### config.mk
export PLATFORM = ihp-sg13g2
export DESIGN_NAME = hb_fir_tdm
export DESIGN_NICKNAME = d
export VERILOG_FILES = /design/src/rtl/hb_fir_tdm.sv
export SDC_FILE = /design/constraint.sdc
export NUM_CORES = 2
export LEC_CHECK = 0
export BUFFER_PORTS_ARGS = -buffer_cell sg13g2_buf_2
export CORE_UTILIZATION = 55
export CTS_CLUSTER_DIAMETER = 50
export DETAILED_ROUTE_END_ITERATION = 12
export PLACE_DENSITY_LB_ADDON = 0.1
export SYNTH_ARGS = -nofsm -noshare
export SYNTH_HDL_FRONTEND = slang
export SYNTH_SLANG_ARGS = --single-unit
export TNS_END_PERCENT = 50
### constraint.sdc
create_clock -name sys_clk -period 7.3 [get_ports sys_clk]
set_input_delay 1.825 -clock sys_clk [delete_from_list [all_inputs] [get_ports sys_clk]]
set_output_delay 1.825 -clock sys_clk [all_outputs]
set_load 0.05 [all_outputs]
### src/rtl/hb_fir_tdm.sv
// Time-multiplexed symmetric / halfband FIR.
// One shared multiplier walks the folded taps.
module hb_fir_tdm #(
  parameter int WIDTH    = 18,
  parameter int CWIDTH   = 18,
  parameter int NTAPS    = 15,
  parameter int HALFBAND = 1,
  localparam int M       = (NTAPS - 1) / 2,
  localparam int CAW     = $clog2(M + 1)
) (
  input  logic                     sys_clk,
  input  logic                     reset_n,
  input  logic                     in_valid,
  output logic                     in_ready,
  input  logic signed [WIDTH-1:0]  x_in,
  input  logic                     coeff_wr,
  input  logic [CAW-1:0]           coeff_addr,
  input  logic signed [CWIDTH-1:0] coeff_data,
  output logic signed [WIDTH-1:0]  y,
  output logic                     out_valid
);

  localparam int NMAC = (HALFBAND != 0) ? (M + 1) / 2 : M + 1;
  localparam int CNTW = $clog2(NMAC + 1);
  localparam int FW   = WIDTH + 1;
  localparam int PW   = FW + CWIDTH;
  localparam int AW   = WIDTH + CWIDTH + 1 + CAW;

  localparam logic signed [AW-1:0] HALF =
    AW'(1) <<< (CWIDTH - 2);
  localparam logic signed [AW-1:0] YMAX =
    {{(AW-WIDTH+1){1'b0}}, {(WIDTH-1){1'b1}}};
  localparam logic signed [AW-1:0] YMIN =
    {{(AW-WIDTH+1){1'b1}}, {(WIDTH-1){1'b0}}};

  typedef enum logic [1:0] {
    IDLE,
    MAC,
    DRAIN
  } state_t;

  state_t state, state_nx;

  logic signed [WIDTH-1:0]  dl [NTAPS];
  logic signed [CWIDTH-1:0] coef [0:M];
  logic [CNTW-1:0]          cnt;
  logic                     pv;
  logic signed [PW-1:0]     prod_q;
  logic signed [AW-1:0]     acc;

  logic                     accept;
  logic                     last;
  logic                     start;
  logic                     cw_ok;
  int                       k;
  logic signed [WIDTH-1:0]  lo, hi;
  logic signed [CWIDTH-1:0] c;
  logic signed [FW-1:0]     fold;
  logic signed [AW-1:0]     centre;
  logic signed [AW-1:0]     base;
  logic signed [AW-1:0]     acc_sum;
  logic signed [AW-1:0]     rnd;
  logic signed [AW-1:0]     shr;
  logic signed [WIDTH-1:0]  y_sat;

  assign in_ready = (state == IDLE);
  assign accept   = in_valid && in_ready;
  assign last     = (cnt == CNTW'(NMAC - 1));
  assign start    = (state == MAC) && (cnt == '0);
  assign cw_ok    = coeff_wr && in_ready &&
                    (32'(coeff_addr) <= M);

  always_comb begin
    state_nx = state;
    unique case (state)
      IDLE:    if (accept) state_nx = MAC;
      MAC:     if (last) state_nx = DRAIN;
      DRAIN:   state_nx = IDLE;
      default: state_nx = IDLE;
    endcase
  end

  // Halfband walks k = M-1, M-3, ... ; general walks 0..M.
  always_comb begin
    if (HALFBAND != 0) k = M - 1 - 2 * int'(cnt);
    else k = int'(cnt);
    lo = '0;
    hi = '0;
    c  = '0;
    for (int i = 0; i <= M; i++) begin
      if (k == i) begin
        lo = dl[i];
        hi = dl[NTAPS-1-i];
        c  = coef[i];
      end
    end
    if (k == M) fold = {lo[WIDTH-1], lo};
    else fold = {lo[WIDTH-1], lo} + {hi[WIDTH-1], hi};
  end

  // h[M] = 0.5 in halfband mode is a plain shift.
  always_comb begin
    centre = AW'(dl[M]) <<< (CWIDTH - 2);
    base   = (HALFBAND != 0) ? centre : '0;
    acc_sum = (start ? base : acc) +
              (pv ? AW'(prod_q) : '0);
    rnd = acc_sum + HALF;
    shr = rnd >>> (CWIDTH - 1);
    if (shr > YMAX) y_sat = YMAX[WIDTH-1:0];
    else if (shr < YMIN) y_sat = YMIN[WIDTH-1:0];
    else y_sat = shr[WIDTH-1:0];
  end

  always_ff @(posedge sys_clk or negedge reset_n) begin
    if (!reset_n) begin
      state     <= IDLE;
      cnt       <= '0;
      pv        <= 1'b0;
      prod_q    <= '0;
      acc       <= '0;
      y         <= '0;
      out_valid <= 1'b0;
      for (int i = 0; i < NTAPS; i++) dl[i] <= '0;
      for (int i = 0; i <= M; i++) coef[i] <= '0;
    end else begin
      state     <= state_nx;
      out_valid <= (state == DRAIN);
      pv        <= (state == MAC);
      if (accept) begin
        dl[0] <= x_in;
        for (int i = 1; i < NTAPS; i++) dl[i] <= dl[i-1];
      end
      if (cw_ok) coef[coeff_addr] <= coeff_data;
      if (state == MAC) begin
        prod_q <= PW'(fold) * PW'(c);
        cnt    <= last ? '0 : cnt + CNTW'(1);
      end
      if (state != IDLE) acc <= acc_sum;
      if (state == DRAIN) y <= y_sat;
    end
  end

endmodule

Word level (Yosys, flattened, before mapping)
Index checks and enable logic that the tools add are counted. Widths: inputs -> output; s select.

Flip-flop bits (word level): 516. Input bits: 43.

Add/sub/neg operators: 5. Multipliers: 1. Order comparisons: 4. Eq/ne operators: 12. Mux-type cells: 36. Bitwise logic cells: 1. Reductions and logical operators: 9.

Operator list (number): $mux 18 (27); $bwmux 144 (1); $mux 40 (2); $demux 18 s3 (1); $add 40x18->40 const B (1); $add 40x40->40 (1); $mul 19x18->37 (1); $logic_not 32->1 (1); $gt 23x18->1 const B (1); $lt 23x18->1 const B (1); $eq 5x4->1 const B (4); $add 18x18->19 (1); $mux 19 (1); $eq 5x3->1 const B (2); $eq 5x2->1 const B (1); $sub 3x4->5 const A (1); $ge 4x4->1 const B (1); $logic_and 1x1->1 (4); $lt 4x1->1 const B (1); $mux 2 (2); $not 3->4 (1); $pmux 2 s2 (1); $add 3x1->3 const B (1); $eq 3x2->1 const B (1); 9 further kinds (9).

Longest topological paths before layout
Depth after elaboration: 13. Depth in mapped cells: 51. Depth with buffers taken out: 35.

Worst setup path after synthesis
OpenSTA, ideal clock, no wires.

Path type: register to register. Start point: register cnt[0]. End point: register prod_q[36]. Data arrival time: 5.444 ns. Required time: 7.174 ns. Setup slack: 1.730 ns. Stages on the path, launching flop included: 49. Path buffers: 14. Period minus slack after synthesis: 5.570 ns. Path through: dfrbpq_1 -> buf_8 -> buf_16 -> mux4_1 -> o21ai_1 -> nor3_2 -> or2_1 -> buf_8 -> a221oi_1 -> buf_4 -> nand3b_1 -> buf_2 -> and3_1 -> buf_2 -> nor2_1 -> buf_1 -> a22oi_1 -> mux2_1 -> [... 13 more ...] -> or3_1 -> and4_1 -> a221oi_1 -> o21ai_1 -> buf_4 -> a221oi_1 -> o21ai_1 -> buf_4 -> a221oi_1 -> buf_2 -> o21ai_1 -> a21o_1 -> a221oi_1 -> o21ai_1 -> a21o_1 -> a22oi_1 -> xnor2_1 -> o21ai_1.

Word-level cells in the longest chain between the ends: 13.

Ends and longest elaborated chain: start, declared (RTL line 46) `logic [CNTW-1:0] cnt;`; start signal, assigned (RTL line 136) `cnt <= last ? '0 : cnt + CNTW'(1);`; $sub 3x4->5 (*) (RTL line 85) `if (HALFBAND != 0) k = M - 1 - 2 * int'(cnt);`; $logic_not 32->1 (RTL line 91) `if (k == i) begin`; $mux 18 (8 in a row) (RTL line 91); $add 18x18->19 (RTL line 98) `else fold = {lo[WIDTH-1], lo} + {hi[WIDTH-1], hi};`; $mux 19 (RTL line 97) `if (k == M) fold = {lo[WIDTH-1], lo};`; $mul 19x18->37 (*) (RTL line 135) `prod_q <= PW'(fold) * PW'(c);`; end signal, assigned (RTL line 135); end, declared (RTL line 48) `logic signed [PW-1:0] prod_q;`.

Every way passes the cells marked *; elsewhere a longest branch is shown, timed or not. A chain may end at the register's enable or synchronous reset.

Worst setup path in the final report
Start point: register cnt[1]. End point: register prod_q[36].

The elaborated chain is that of the path after synthesis.

==> impl_metrics.yaml <==
status:
  status: "finished with violations"
  violations: "max-fanout violations"
synthesis:
  ys.flop_type: "dfrbpq_1"
  syn_nets: 5864
  ys_types: 39
  ys_top_cells_by_count: "xnor2_1 (601), nand2_1 (587), o21ai_1 (526)"
  netlist_area_sq_um: 79660
  synth.yosys.warnings: 1
  ys_seq_elements: 444
  syn_area_per_cell_sq_um: 13.68
  synthTopCellsByArea: "dfrbpq_1 (27%), xnor2_1 (11%), mux2_1 (9.4%), o21ai_1 (6.0%), nand2_1 (5.3%)"
  yosys.area.top_type: "dfrbpq_1"
  yosysMostFrequentCell: "xnor2_1"
  synth-seq-area-share: 0.2731
  synth_top_area_share: 0.2731
  synthCells: 5821
die:
  tap_cells: 0
  fp-row-count: 100
  pin_count: 63
  start_util: 0.5543
  die_area_sq_um: 172700
  fp.dieH_microns: 415.6
  core_sq_um: 143700
  die_w_microns: 415.6
placed_design:
  dpl.hpwl_microns: 153000
  placed_cells: 5645
  io_buffer_count: 62
  place_congestion: 0.5701
worst_setup_path:
  critical_path_peak_fanout: 8
  critPathMostFrequentCell: "a221oi_1"
  crit_path_start_kind: "flop"
  crit_arrival_ps: 7180
  crit_required_ps: 7530
  path_class: "flop to flop"
  worstSetupEndpointType: "flop"
  slowest_delay_ps: 310
  crit_slowest_cell: "dfrbpq_1"
route:
  postRouteWirelength_microns: 185700
  num_vias: 40662
  drt-wirelength-per-cell_microns: 31.78
  first_pass_iters: 6
  viasPerCell: 6.959
  drc: 0
  drt_iter0_drc: 2732
  ant_nets: 0
timing:
  drv_fanout: 1
  slew_viol_final: 0
  whs_ps: 281.7
  clock_skew_ps: 33.21
  max-slew-margin-rel: 0.6458
  finalSetupViolCount: 0
  min_period_ps: 6959
  period_share: 0.9533
  tightest_slew_ps: 888.0
  finalHoldViolCount: 0
  fmax_mhz: 143.7
clock_network:
  cts.sinks: 444
  clkTransAtPathRegs_ps: 20
  cts_tree: "done"
  clk_latency_ps: 350
  numCtsBuffers: 87
  cts_root_buf: "buf_16"
  htreeDepth: 4
  clockBufferDepth: 3
  cts_hold_buf: 0
grt:
  grt_pass1_vias: 39309
  gr-total-overflow: 0
  antenna_found_initial: 0
  grt_pass1_wl_microns: 275900
  grt_max_degree: 17
  grt.total_usage: 0.1356
layout:
  layout.cells.non_filler: 5843
  final-seq-area_sq_um: 21750
  drive_above_1_share: 0.04861
  fillers: 7896
  syn_to_final_growth_pct: 4.353
  nets: 5847
  diodes: 0
  multi_input_area_sq_um: 51200
flow_run:
  cap_viol_max_count: 0
hold_path:
  hp-class: "flop to flop"
[layer usage]
layer / share of wire / up-vias / track usage / routed length (microns)
Metal3: 0.47 / 1544 / 0.2357 / 87450
Metal2: 0.45 / 18808 / 0.2993 / 83610
Metal5: 0.011 / - / 0.003241 / 1953
Metal1: - / 20188 / - / -
Metal4: 0.068 / 122 / 0.009022 / 12700
[critical path, delay by kind of cell (launching register included)]
family                    cells  cell delay, ps
xor gates and xnor gates      6            1020
AOI/OAI and AO/OA            16            2350
and+or+nand+nor               8            1020
muxes                         1             290
buffers and inverters        11            1880
DFF                           1             310
[timing repair]
item                       CTS  global route
setup endpoints to repair    0            10
setup buffers                0            70
resized for setup            0            27
[cell usage in the layout, fill, tap and decap left out, types with 37 or more instances in the layout]
master / count
xnor2_1: 601
nor3_1: 150
a21o_1: 132
a22oi_1: 110
a21oi_1: 383
buf_16: 103
nand3_1: 181
and3_1: 37
nand2_1: 580
buf_2: 115
nand4_1: 47
and2_1: 128
or2_1: 75
a221oi_1: 110
nor2b_1: 64
mux4_1: 53
inv_1: 111
xor2_1: 177
mux2_1: 413
nor4_1: 55
nor2_1: 504
nand2b_1: 120
buf_1: 476
dfrbpq_1: 444
o21ai_1: 526
[path summary, 6_finish.rpt]
check                      slack, ps    endpoint  depth (start not counted)     from
setup / recovery                 340  prod_q[36]                         42   cnt[1]
hold / removal                   280       y[17]                          2    y[17]
setup reg to reg                 340  prod_q[36]                         42   cnt[1]
hold reg to reg                  280       y[17]                          2    y[17]
max in group asynchronous       4080   coef[105]                          7  reset_n
min in group asynchronous       1710      dl[67]                          1  reset_n
[state kept, by name, summed over array words and instances (netlist names)]
register   cells
dl           252
coef          72
prod_q        37
acc           40
pv             1
out_valid      1
cnt            3
state          2
y             18
base          18
[cell families after synthesis]
group / after synthesis / share of synthesized area
muxes: 467 / 0.1197
buffers and inverters: 807 / 0.08553
DFF: 444 / 0.2731
AOI/OAI and AO/OA: 1267 / 0.1606
xor gates and xnor gates: 778 / 0.1418
and+or+nand+nor: 2058 / 0.2194
[metrics by stage]
step / setup TNS [ps] / instance area [sq um] / util / setup slack (ps)
2_1_floorplan: 0 / 79660 / - / 1730
3_3_place_gp: 0 / 77450 / 0.5390 / 204.4
3_5_place_dp: 0 / 77450 / 0.5390 / 69.96
4_1_cts: 0 / 82400 / 0.5734 / 14.26
5_1_grt: -21.01 / 83120 / 0.5785 / -21.01
6_report: 0 / 83120 / 0.5785 / 340.9
[cell type report]
type | count | share of cell area
clock buffers | 109 | 0.05791
repair buffers | 600 | 0.05623
flip-flops and latches | 444 | 0.2617
multi-input cells | 4570 | 0.6160
inverters | 101 | 0.006636
clock inverters | 19 | 0.001593
Power is not shown: default switching activity piles up to over one toggle a cycle in this logic, so the estimate is an artifact.
